$ cat config.mk
export PLATFORM = asap7
export DESIGN_NAME = work_loader
export DESIGN_NICKNAME = d
export VERILOG_FILES = /design/src/rtl/miner_pkg.sv /design/src/rtl/work_loader.sv
export SDC_FILE = /design/constraint.sdc
export NUM_CORES = 1
export LEC_CHECK = 0
export BUFFER_PORTS_ARGS = -buffer_cell BUFx2_ASAP7_75t_R
export CELL_PAD_IN_SITES_DETAIL_PLACEMENT = 1
export CELL_PAD_IN_SITES_GLOBAL_PLACEMENT = 1
export CORE_UTILIZATION = 47
export CORNER = TC
export DETAILED_ROUTE_END_ITERATION = 10
export GPL_ROUTABILITY_DRIVEN = 0
export PLACE_DENSITY = 0.82
export SLEW_MARGIN = 10
export SYNTH_ARGS = -nofsm -noshare
export SYNTH_HDL_FRONTEND = slang
export SYNTH_SLANG_ARGS = --single-unit
$ cat constraint.sdc
# times in ps, capacitances in fF
create_clock -name clk -period 447 [get_ports clk]
set_input_delay 0 -clock clk [delete_from_list [all_inputs] [get_ports clk]]
set_output_delay 0 -clock clk [all_outputs]
set_load 2 [all_outputs]
$ cat src/rtl/miner_pkg.sv
// Shared definitions for the miner datapath: work-unit geometry and loader FSM states.
package miner_pkg;

  localparam int WORK_BYTES = 44;
  localparam int MIDSTATE_W = 256;
  localparam int DATA2_W    = 96;

  typedef enum logic {
    ST_IDLE = 1'b0,
    ST_RECV = 1'b1
  } state_e;

endpackage

$ cat src/rtl/work_loader.sv
// Assembles 44-byte work units (midstate + data2 tail) from a UART byte stream,
// commits them to the miner core and drops partial frames after an inter-byte gap.
module work_loader
  import miner_pkg::*;
#(
  parameter logic [31:0] TIMEOUT_CYCLES = 32'd1000000
) (
  input  logic                  clk,
  input  logic                  rst_n,
  input  logic                  rx_valid,
  input  logic [7:0]            rx_data,
  output logic [MIDSTATE_W-1:0] midstate,
  output logic [DATA2_W-1:0]    data2,
  output logic                  start_mining,
  output logic                  frame_drop,
  output logic                  loading,
  output logic [7:0]            work_count
);

  localparam int FRAME_W = MIDSTATE_W + DATA2_W;
  // Only the first 43 bytes need storage; the 44th is taken straight from rx_data at commit.
  localparam int HOLD_W = FRAME_W - 8;
  localparam logic [5:0] LAST_BYTE = 6'(WORK_BYTES - 1);

  state_e                  state_q, state_d;
  logic [5:0]              byte_cnt_q, byte_cnt_d;
  logic [31:0]             gap_q, gap_d;
  logic [HOLD_W-1:0]       sr_q, sr_d;
  logic [MIDSTATE_W-1:0]   midstate_q, midstate_d;
  logic [DATA2_W-1:0]      data2_q, data2_d;
  logic                    start_q, start_d;
  logic                    drop_q, drop_d;
  logic [7:0]              work_count_q, work_count_d;
  logic [FRAME_W-1:0]      sr_shift;

  assign sr_shift = {sr_q, rx_data};

  always_comb begin
    state_d      = state_q;
    byte_cnt_d   = byte_cnt_q;
    gap_d        = gap_q;
    sr_d         = sr_q;
    midstate_d   = midstate_q;
    data2_d      = data2_q;
    start_d      = 1'b0;
    drop_d       = 1'b0;
    work_count_d = work_count_q;
    case (state_q)
      ST_IDLE: begin
        byte_cnt_d = '0;
        gap_d      = '0;
        if (rx_valid) begin
          sr_d       = sr_shift[HOLD_W-1:0];
          byte_cnt_d = 6'd1;
          state_d    = ST_RECV;
        end
      end
      ST_RECV: begin
        if (rx_valid) begin
          sr_d  = sr_shift[HOLD_W-1:0];
          gap_d = '0;
          if (byte_cnt_q == LAST_BYTE) begin
            midstate_d   = sr_shift[FRAME_W-1:DATA2_W];
            data2_d      = sr_shift[DATA2_W-1:0];
            start_d      = 1'b1;
            work_count_d = work_count_q + 8'd1;
            byte_cnt_d   = '0;
            state_d      = ST_IDLE;
          end else begin
            byte_cnt_d = byte_cnt_q + 6'd1;
          end
        end else if (gap_q == TIMEOUT_CYCLES - 32'd1) begin
          // A byte in the expiring cycle wins, so the drop only happens on a truly idle cycle.
          drop_d     = 1'b1;
          byte_cnt_d = '0;
          gap_d      = '0;
          state_d    = ST_IDLE;
        end else begin
          gap_d = gap_q + 32'd1;
        end
      end
      default: state_d = ST_IDLE;
    endcase
  end

  always_ff @(posedge clk) begin
    if (!rst_n) begin
      state_q      <= ST_IDLE;
      byte_cnt_q   <= '0;
      gap_q        <= '0;
      sr_q         <= '0;
      midstate_q   <= '0;
      data2_q      <= '0;
      start_q      <= 1'b0;
      drop_q       <= 1'b0;
      work_count_q <= '0;
    end else begin
      state_q      <= state_d;
      byte_cnt_q   <= byte_cnt_d;
      gap_q        <= gap_d;
      sr_q         <= sr_d;
      midstate_q   <= midstate_d;
      data2_q      <= data2_d;
      start_q      <= start_d;
      drop_q       <= drop_d;
      work_count_q <= work_count_d;
    end
  end

  assign midstate     = midstate_q;
  assign data2        = data2_q;
  assign start_mining = start_q;
  assign frame_drop   = drop_q;
  assign loading      = (state_q == ST_RECV);
  assign work_count   = work_count_q;

endmodule

==> results.sh, run 1 <==
export IMPL_rsz0062_at_grt="no"
export IMPL_ctsHoldBuffers=50
export IMPL_crit_family="simple AND/OR/NAND/NOR gates"
export IMPL_maxCapViolations=0
export IMPL_holdWs_ps=3.91
export IMPL_finalSetupViolCount=0
export IMPL_nNetsFinal=3550
export IMPL_synth_distinct_cells=26
export IMPL_hpwlAfterDp_mm=5.72
export IMPL_crit_type="reg -> reg"
export IMPL_start_util=0.474
export IMPL_cts_buffers=40
export IMPL_startpoint="byte_cnt_q[1]"
export IMPL_tns_ps=0
export IMPL_io_buffers=373
export IMPL_synth_fp_nets=3288
export IMPL_r2r_end="midstate[182]"
export IMPL_final_common_cell="DFFHQNx1"
export IMPL_worst_setup_path_end_kind="flip-flop"
export IMPL_clk_latency_ps=99
export IMPL_drt_first_pass_iters=4
export IMPL_min_period_over_period=0.884
export IMPL_drive_gt1_frac=0.358
export IMPL_core_um2=901
export IMPL_hold_violations=0
export IMPL_path_cells="OR2x2, OR5x1, OR2x2, BUFx6f, BUFx10, NAND2x1, OA211x2"
export IMPL_final_max_slew_viol_count=0
export IMPL_tightest_slew_ps=308
export IMPL_syn_inst=3277
export IMPL_grt_pass1_vias=25806
export IMPL_mostFrequentLayoutCells="DFFHQNx1, INVx1, NAND2x1"
export IMPL_worst_path_largest_cell_delay_ps=63
export IMPL_wl_m4_um=747
export IMPL_slowest_stage="DFFHQNx1"
export IMPL_post_route_min_period_ps=395
export IMPL_die_area_um2=1030
export IMPL_switching_power_w=0.000858
export IMPL_r2r_start="byte_cnt_q[1]"
export IMPL_path_clk_slew_ps=18
export IMPL_route_m3_wl_mm=4.09
export IMPL_n_fill_cell=5958
export IMPL_topRoutingLayerUsed="M5"
export IMPL_numClockSinks=745
export IMPL_wl_m2_mm=3.63
export IMPL_routed_via_count=27482
export IMPL_r2r_slack_ps=52
export IMPL_r2r_cells=7
export IMPL_relSlewSlack=0.0372
export IMPL_drt_iter0_drc=1137
export IMPL_power_share_combinational=0.060
export IMPL_rows=111
export IMPL_post_cts_resized=0
export IMPL_cts_buffer_depth=3
export IMPL_hp_class="in -> reg"
export IMPL_power_frac_seq=0.556
export IMPL_critical_path_endpoint="midstate[182]"
export IMPL_via_per_inst=7.14
export IMPL_h_tree_depth=2
export IMPL_post_cts_setup_buffers=0
export IMPL_num_antenna_cells=0
export IMPL_root_buffer="BUFx8"
export IMPL_status="finished clean"
export IMPL_globalRouteTotalUtil=0.0979
export IMPL_tritoncts="built"
export IMPL_ant_nets=0
export IMPL_power_frac_clock=0.384
export IMPL_crit_cells=7
export IMPL_power_density_nw_per_um2=7980
export IMPL_worstPathArrival_ps=475
export IMPL_grt_pass1_wl_mm=13.5
export IMPL_ys_ff_latch=745
export IMPL_instances_no_fill=3848
export IMPL_synthFlopType="DFFHQNx1"
export IMPL_crit_path_max_fanout=77
export IMPL_avgSynthCellArea_um2=0.130
export IMPL_cp_required_ps=526
export IMPL_p_int_w=0.00288
export IMPL_die_width_um=32.1
export IMPL_io_pins=374
export IMPL_syn_area_um2=427
export IMPL_start_kind="flip-flop"
export IMPL_die_y_um=32.1
export IMPL_place_area_um2=449
export IMPL_clock_fmax_ghz=2.53
export IMPL_fin_skew_ps=10.8
export IMPL_p_sw_frac=0.229
export IMPL_total_power_w=0.00374
export IMPL_vdd_drop_max_uv=4640
export IMPL_routedWlPerCell_um=2.26
export IMPL_grt_max_degree=173
export IMPL_wl_mm=8.68
export IMPL_cp_num_buf_inv=2
export IMPL_design_area_um2=469
export IMPL_yosysSeqAreaShare=0.509
export IMPL_drc=0
export IMPL_ys_async_sr_fraction=0
export IMPL_grt_remaining_overflow=0
export IMPL_placed_cells=3725
export IMPL_p_leak_nw=450
export IMPL_syn2layout_area_growth_pct=9.82
export IMPL_crit_top_cell="OR2x2"
export IMPL_yosys_warnings=1
## metal layers
metal	track usage	up-vias
M1	-	10981
M2	0.242	15060
M3	0.191	1172
M4	0.0298	269
M5	0.0166	0
M6	0	0
M7	0	-
## state kept, by name, summed over array words and instances, names as in the netlist
| name | cells |
|---|---|
| gap_q | 32 |
| byte_cnt_q | 6 |
| midstate | 256 |
| loading | 1 |
| frame_drop | 1 |
| sr_q | 344 |
| work_count | 8 |
| data2 | 96 |
| start_mining | 1 |
## how the worst min path moves through the flow
stage	start	depth (start not counted)	slack (ps)	to
floorplan	rx_data[1]	1	19	data2[1]
global placement	rx_data[4]	2	37	data2[4]
detailed placement	rx_data[0]	2	38	data2[0]
CTS	rst_n	3	5	work_count[0]
global route	rst_n	3	3	midstate[252]
finish	rst_n	3	4	data2[19]
## power by group through the flow
stage               combinational (W)  sequential, W  clock (W)
floorplan                    0.000199        0.00214          0
global placement             0.000213        0.00215          0
detailed placement           0.000215        0.00215          0
CTS                          0.000223        0.00208    0.00146
global route                 0.000238        0.00208    0.00151
finish                       0.000225        0.00208    0.00144
## area by class of cell
| cell class | instances | area (um2) | area share |
|---|---|---|---|
| flip-flops and latches | 745 | 217 | 0.463 |
| multi-input cells | 1567 | 160 | 0.340 |
| repair buffers | 462 | 35.6 | 0.0759 |
| inverters | 723 | 31.6 | 0.0674 |
| clock buffers | 62 | 15.8 | 0.0337 |
| well taps | 278 | 8.11 | 0.0173 |
| clock inverters | 11 | 1.08 | 0.00230 |
## worst min-delay path, cell delays in order
cell,delay (ps)
BUFx2,14
BUFx8,37
OA211x2,38
## cells in the mapped netlist (2+ instances only)
cell	n	area share
OR2x2	9	0.0018
AO21x1	3	0.00061
NAND2x1	718	0.15
AND3x1	28	0.0057
XOR2x2	4	0.0015
BUFx6f	2	0.00068
AND4x1	3	0.00072
OAI21x1	15	0.0041
OA21x2	6	0.0014
NOR2x1	4	0.00082
INVx1	723	0.074
OR3x1	22	0.0045
XNOR2x2	4	0.0015
OA211x2	706	0.19
OR5x1	7	0.0019
DFFHQNx1	745	0.51
BUFx3	56	0.011
BUFx2	183	0.031
AND2x2	12	0.0025
OR4x1	20	0.0048
NAND3x1	2	0.00075
## metrics by stage
stage	utilization	worst slack, ps
2_1_floorplan	-	122
3_3_place_gp	0.498	79.3
3_5_place_dp	0.498	73.4
4_1_cts	0.520	65.7
5_1_grt	0.520	45.1
6_report	0.520	51.6
## logic make-up after synthesis
kind of cell / after synthesis / share of synthesized area
AOI/OAI and AO/OA: 732 / 0.200
xor gates and xnor gates: 8 / 0.00300
buffers and inverters: 965 / 0.118
DFF: 745 / 0.509
and+or+nand+nor: 827 / 0.171
Note: power is estimated with default switching activity, not from simulation.
==> inputs of run 2 (changes only) <==
--- a/config.mk
+++ b/config.mk
@@ -8,11 +8,11 @@
 export BUFFER_PORTS_ARGS = -buffer_cell BUFx2_ASAP7_75t_R
 export CELL_PAD_IN_SITES_DETAIL_PLACEMENT = 1
 export CELL_PAD_IN_SITES_GLOBAL_PLACEMENT = 1
-export CORE_UTILIZATION = 47
+export CORE_UTILIZATION = 50
 export CORNER = TC
 export DETAILED_ROUTE_END_ITERATION = 10
 export GPL_ROUTABILITY_DRIVEN = 0
-export PLACE_DENSITY = 0.82
+export PLACE_DENSITY = 0.86
 export SLEW_MARGIN = 10
 export SYNTH_ARGS = -nofsm -noshare
 export SYNTH_HDL_FRONTEND = slang
==> constraint.sdc (replaced) <==
# times in ps, capacitances in fF
create_clock -name clk -period 490 [get_ports clk]
set_input_delay 0 -clock clk [delete_from_list [all_inputs] [get_ports clk]]
set_output_delay 0 -clock clk [all_outputs]
set_load 2 [all_outputs]
==> run 2 against run 1 <==
  * The flow now finishes with violations (hold timing)
  * Non-clock buffer count down 10
  * First-iteration DRC count up 2.5%
  * Core utilization up 3.4 points
  * Critical path depth unchanged
  * Fmax down 9.6%
  * Final cell count down 0.70%
  * Hold slack worse by 6.2 ps
==> results.sh, run 2 (synthesis gave the netlist of run 1 again) <==
export IMPL_violations="hold timing"
export IMPL_design_area_um2=467
export IMPL_rows=107
export IMPL_wl_m2_mm=3.48
export IMPL_post_cts_resized=0
export IMPL_drive_gt1_frac=0.355
export IMPL_crit_type="reg -> reg"
export IMPL_post_cts_setup_buffers=0
export IMPL_grt_remaining_overflow=0
export IMPL_worst_path_largest_cell_delay_ps=64
export IMPL_pre_cts_ws_ps=94.1
export IMPL_r2r_slack_ps=53
export IMPL_numClockSinks=745
export IMPL_die_width_um=31.2
export IMPL_clock_fmax_ghz=2.29
export IMPL_rsz0062_at_grt="no"
export IMPL_num_antenna_cells=0
export IMPL_worstPathArrival_ps=522
export IMPL_hpwlAfterDp_mm=5.68
export IMPL_clk_latency_ps=96
export IMPL_worstHoldEndpoint="work_count[6]"
export IMPL_path_clk_slew_ps=21
export IMPL_io_pins=374
export IMPL_drt_first_pass_iters=4
export IMPL_tritoncts="built"
export IMPL_regMostFlops="sr_q"
export IMPL_routed_via_count=27451
export IMPL_r2r_cells=7
export IMPL_crit_path_max_fanout=112
export IMPL_grt_pass1_wl_mm=13.3
export IMPL_worst_setup_path_end_kind="flip-flop"
export IMPL_relSlewSlack=0.0269
export IMPL_h_tree_depth=2
export IMPL_route_m3_wl_mm=4.17
export IMPL_fin_skew_ps=11.1
export IMPL_grt_max_degree=178
export IMPL_grt_pass1_vias=25963
export IMPL_r2r_start="byte_cnt_q[1]"
export IMPL_setup_ws_ps=52.6
export IMPL_holdWs_ps=-2.30
export IMPL_core_um2=842
export IMPL_crit_family="simple AND/OR/NAND/NOR gates"
export IMPL_total_power_w=0.00337
export IMPL_cp_num_buf_inv=2
export IMPL_via_per_inst=7.18
export IMPL_final_common_cell="DFFHQNx1"
export IMPL_status="complete, but fails checks"
export IMPL_cts_buffer_depth=3
export IMPL_power_density_nw_per_um2=7210
export IMPL_start_util=0.507
export IMPL_cts_buffers=39
export IMPL_hp_class="in -> reg"
export IMPL_hold_depth=4
export IMPL_wl_m4_um=721
export IMPL_globalRouteTotalUtil=0.103
export IMPL_root_buffer="BUFx8"
export IMPL_vdd_drop_max_uv=3410
export IMPL_tightest_slew_ps=311
export IMPL_io_buffers=373
export IMPL_drc=0
export IMPL_path_cells="OR2x2, OR5x1, OR2x2, BUFx6f, NAND2x1, OA211x2, BUFx2"
export IMPL_start_kind="flip-flop"
export IMPL_ctsHoldBuffers=47
export IMPL_final_max_slew_viol_count=0
export IMPL_p_leak_nw=447
export IMPL_slowest_stage="OR5x1"
export IMPL_hold_violations=1
export IMPL_r2r_end="data2[5]"
export IMPL_die_area_um2=975
export IMPL_crit_top_cell="OR2x2"
export IMPL_mostFrequentLayoutCells="DFFHQNx1, INVx1, NAND2x1"
export IMPL_place_area_um2=447
export IMPL_syn2layout_area_growth_pct=9.43
export IMPL_finalSetupViolCount=0
export IMPL_wl_mm=8.58
export IMPL_cp_required_ps=575
export IMPL_ant_nets=0
export IMPL_tns_ps=0
export IMPL_startpoint="byte_cnt_q[1]"
export IMPL_hp_start="rst_n"
export IMPL_die_y_um=31.2
export IMPL_post_route_min_period_ps=437
export IMPL_maxCapViolations=0
export IMPL_largest_reg_flops=344
export IMPL_placed_cells=3707
export IMPL_drt_iter0_drc=1165
export IMPL_routedWlPerCell_um=2.25
export IMPL_instances_no_fill=3821
export IMPL_nNetsFinal=3539
export IMPL_min_period_over_period=0.893
-- run 2: metal layers --
metal	share of wire	vias to the layer above	track usage
M6	0	0	0
M1	-	10953	-
M4	0.084	245	0.0311
M3	0.49	1191	0.208
M7	0	-	0
M5	0.024	0	0.0165
M2	0.41	15062	0.246
-- run 2: cell type report --
| type | count | area, um2 |
|---|---|---|
| Multi-Input combinational cell | 1567 | 160 |
| Timing Repair Buffer | 452 | 35.0 |
| Inverter | 723 | 31.6 |
| Clock inverter | 3 | 0.467 |
| Clock buffer | 63 | 15.7 |
| Sequential cell | 745 | 217 |
| Tap cell | 268 | 7.81 |
| Fill cell | 5797 | 375 |
-- run 2: power by group --
group,leakage [nW],internal [W],total [W],switching (W)
registers,165,0.00186,0.00190,0.0000386
clock network,24.3,0.000665,0.00127,0.000602
logic,257,0.0000926,0.000205,0.000112
-- run 2: worst min-delay path: cells and delay by family --
kind / cells / cell delay (ps)
and+or+nand+nor: 1 / 44
buffers and inverters: 3 / 65
-- run 2: worst max-delay path by stage --
stage	endpoint	slack [ps]	cells after the start
4_1_cts	data2[7]	90	7
2_1_floorplan	midstate[139]	165	8
6_report	data2[5]	53	7
5_1_grt	data2[5]	62	7
3_5_place_dp	data2[81]	94	7
3_3_place_gp	data2[71]	101	7
-- run 2: metrics by stage --
step,hold WS (ps),utilization
after floorplan,19.4,-
after CTS,8.97,0.554
after global placement,37.4,0.531
after global routing,4.93,0.555
after detailed placement,37.7,0.531
final,-2.30,0.555
==> inputs of run 3 (changes only) <==
--- a/config.mk
+++ b/config.mk
@@ -5,15 +5,16 @@
 export SDC_FILE = /design/constraint.sdc
 export NUM_CORES = 1
 export LEC_CHECK = 0
-export BUFFER_PORTS_ARGS = -buffer_cell BUFx2_ASAP7_75t_R
 export CELL_PAD_IN_SITES_DETAIL_PLACEMENT = 1
 export CELL_PAD_IN_SITES_GLOBAL_PLACEMENT = 1
 export CORE_UTILIZATION = 50
 export CORNER = TC
 export DETAILED_ROUTE_END_ITERATION = 10
+export DONT_BUFFER_PORTS = 1
 export GPL_ROUTABILITY_DRIVEN = 0
-export PLACE_DENSITY = 0.86
+export PLACE_DENSITY = 0.81
 export SLEW_MARGIN = 10
 export SYNTH_ARGS = -nofsm -noshare
 export SYNTH_HDL_FRONTEND = slang
 export SYNTH_SLANG_ARGS = --single-unit
+export TNS_END_PERCENT = 10
==> run 3 against run 2 <==
  * The flow finishes with violations (hold timing, slew limit, setup timing)
  * Core utilization down 2.6 points
  * Sequential power about the same
  * Hold slack worse by 8.7 ps
  * Wire length up 1.3%
  * First-iteration DRC count down 3.4%
  * Global-route usage about the same
  * Largest cell class unchanged
==> results.sh, run 3 (synthesis gave the netlist of run 1 again) <==
export IMPL_num_antenna_cells=0
export IMPL_status="complete, but fails checks"
export IMPL_largest_reg_flops=344
export IMPL_drc=0
export IMPL_root_buffer="BUFx8"
export IMPL_hold_violations=1
export IMPL_routed_via_count=26268
export IMPL_clock_fmax_ghz=1.97
export IMPL_r2r_slack_ps=68
export IMPL_crit_family="buffers and inverters"
export IMPL_finalSetupViolCount=58
export IMPL_worstPathArrival_ps=587
export IMPL_maxCapViolations=0
export IMPL_ant_nets=0
export IMPL_violations="hold timing, slew limit, setup timing"
export IMPL_path_clk_slew_ps=16
export IMPL_p_leak_nw=407
export IMPL_routedWlPerCell_um=2.50
export IMPL_grt_pass1_vias=25024
export IMPL_io_buffers=0
export IMPL_worst_path_largest_cell_delay_ps=85
export IMPL_final_max_slew_viol_count=151
export IMPL_start_kind="primary input"
export IMPL_r2r_cells=7
export IMPL_critical_path_endpoint="data2[7]"
export IMPL_syn2layout_area_growth_pct=4.35
export IMPL_setup_ws_ps=-18.2
export IMPL_slowest_stage="NAND2x1"
export IMPL_grt_max_degree=269
export IMPL_ctsHoldBuffers=69
export IMPL_mostFrequentLayoutCells="DFFHQNx1, INVx1, NAND2x1"
export IMPL_core_um2=842
export IMPL_r2r_end="data2[7]"
export IMPL_final_common_cell="DFFHQNx1"
export IMPL_min_period_over_period=1.04
export IMPL_cp_num_buf_inv=6
export IMPL_r2r_start="byte_cnt_q[1]"
export IMPL_cts_buffer_depth=3
export IMPL_via_per_inst=7.56
export IMPL_instances_no_fill=3475
export IMPL_globalRouteTotalUtil=0.103
export IMPL_power_density_nw_per_um2=7700
export IMPL_grt_pass1_wl_mm=13.4
export IMPL_numClockSinks=745
export IMPL_drt_first_pass_iters=4
export IMPL_wl_mm=8.69
export IMPL_total_power_w=0.00343
export IMPL_tightest_slew_ps=348
export IMPL_h_tree_depth=2
export IMPL_die_width_um=31.2
export IMPL_holdWs_ps=-11.0
export IMPL_crit_cells=9
export IMPL_post_cts_setup_buffers=0
export IMPL_start_util=0.507
export IMPL_crit_path_max_fanout=151
export IMPL_grt_remaining_overflow=0
export IMPL_rows=107
export IMPL_tritoncts="built"
export IMPL_io_pins=374
export IMPL_clk_latency_ps=98
export IMPL_relSlewSlack=-0.0887
export IMPL_startpoint="rx_valid"
export IMPL_hpwlAfterDp_mm=5.59
export IMPL_n_fill_cell=5409
export IMPL_drt_iter0_drc=1125
export IMPL_die_y_um=31.2
export IMPL_cts_buffers=40
export IMPL_path_cells="BUFx2, BUFx8, BUFx24, BUFx24, NAND2x1, OR2x2, BUFx6f, OA211x2, BUFx2"
export IMPL_drive_gt1_frac=0.285
export IMPL_worst_setup_path_end_kind="flip-flop"
export IMPL_crit_type="in -> reg"
export IMPL_final_util=0.529
export IMPL_placed_cells=3327
export IMPL_fin_skew_ps=11.3
export IMPL_cp_required_ps=569
export IMPL_tns_ps=-291
export IMPL_die_area_um2=975
export IMPL_post_route_min_period_ps=508
export IMPL_nNetsFinal=3190
export IMPL_rsz0062_at_grt="no"
export IMPL_vdd_drop_max_uv=3010
export IMPL_regMostFlops="sr_q"
export IMPL_hp_class="in -> reg"
[run 3: layer usage]
layer / GRT usage / vias to the layer above / routed length (um)
M1: - / 10258 / -
M2: 0.240 / 14625 / 3430
M3: 0.204 / 1129 / 4130
M4: 0.0413 / 256 / 854
M5: 0.0205 / 0 / 276
M6: 0 / 0 / 0
M7: 0 / - / 0
[run 3: worst min path at each step]
| stage | end | slack [ps] | depth (start not counted) | startpoint |
|---|---|---|---|---|
| after floorplan | data2[1] | 19 | 1 | rx_data[1] |
| after global placement | data2[3] | 20 | 1 | rx_data[3] |
| after detailed placement | data2[1] | 20 | 1 | rx_data[1] |
| after CTS | work_count[2] | 0.8 | 3 | rst_n |
| after global routing | sr_q[123] | 3 | 3 | rx_valid |
| final | sr_q[123] | -11 | 3 | rx_valid |
[run 3: per-stage QoR]
| stage | setup slack (ps) | instance area (um2) |
|---|---|---|
| after floorplan | 165 | 427 |
| after global placement | 113 | 421 |
| after detailed placement | 110 | 421 |
| after CTS | 104 | 443 |
| after global routing | 39.0 | 446 |
| final | -18.2 | 446 |
[run 3: tightest hold or removal path: stages]
cell and delay [ps]:
BUFx2 21, BUFx24 32, OA211x2 38
[run 3: cell type report]
class	instances	area (um2)	area share
Multi-Input combinational cell	1567	160	0.358
Timing Repair Buffer	102	12.3	0.0275
Inverter	723	31.6	0.0709
Clock inverter	8	0.904	0.00203
Sequential cell	745	217	0.487
Clock buffer	62	16.2	0.0364
Tap cell	268	7.81	0.0175
[run 3: report_power, final]
part | switching (W) | internal [W]
Clock | 0.000618 | 0.000699
Combinational | 0.000114 | 0.000102
Sequential | 0.0000391 | 0.00186
Total | 0.000771 | 0.00266
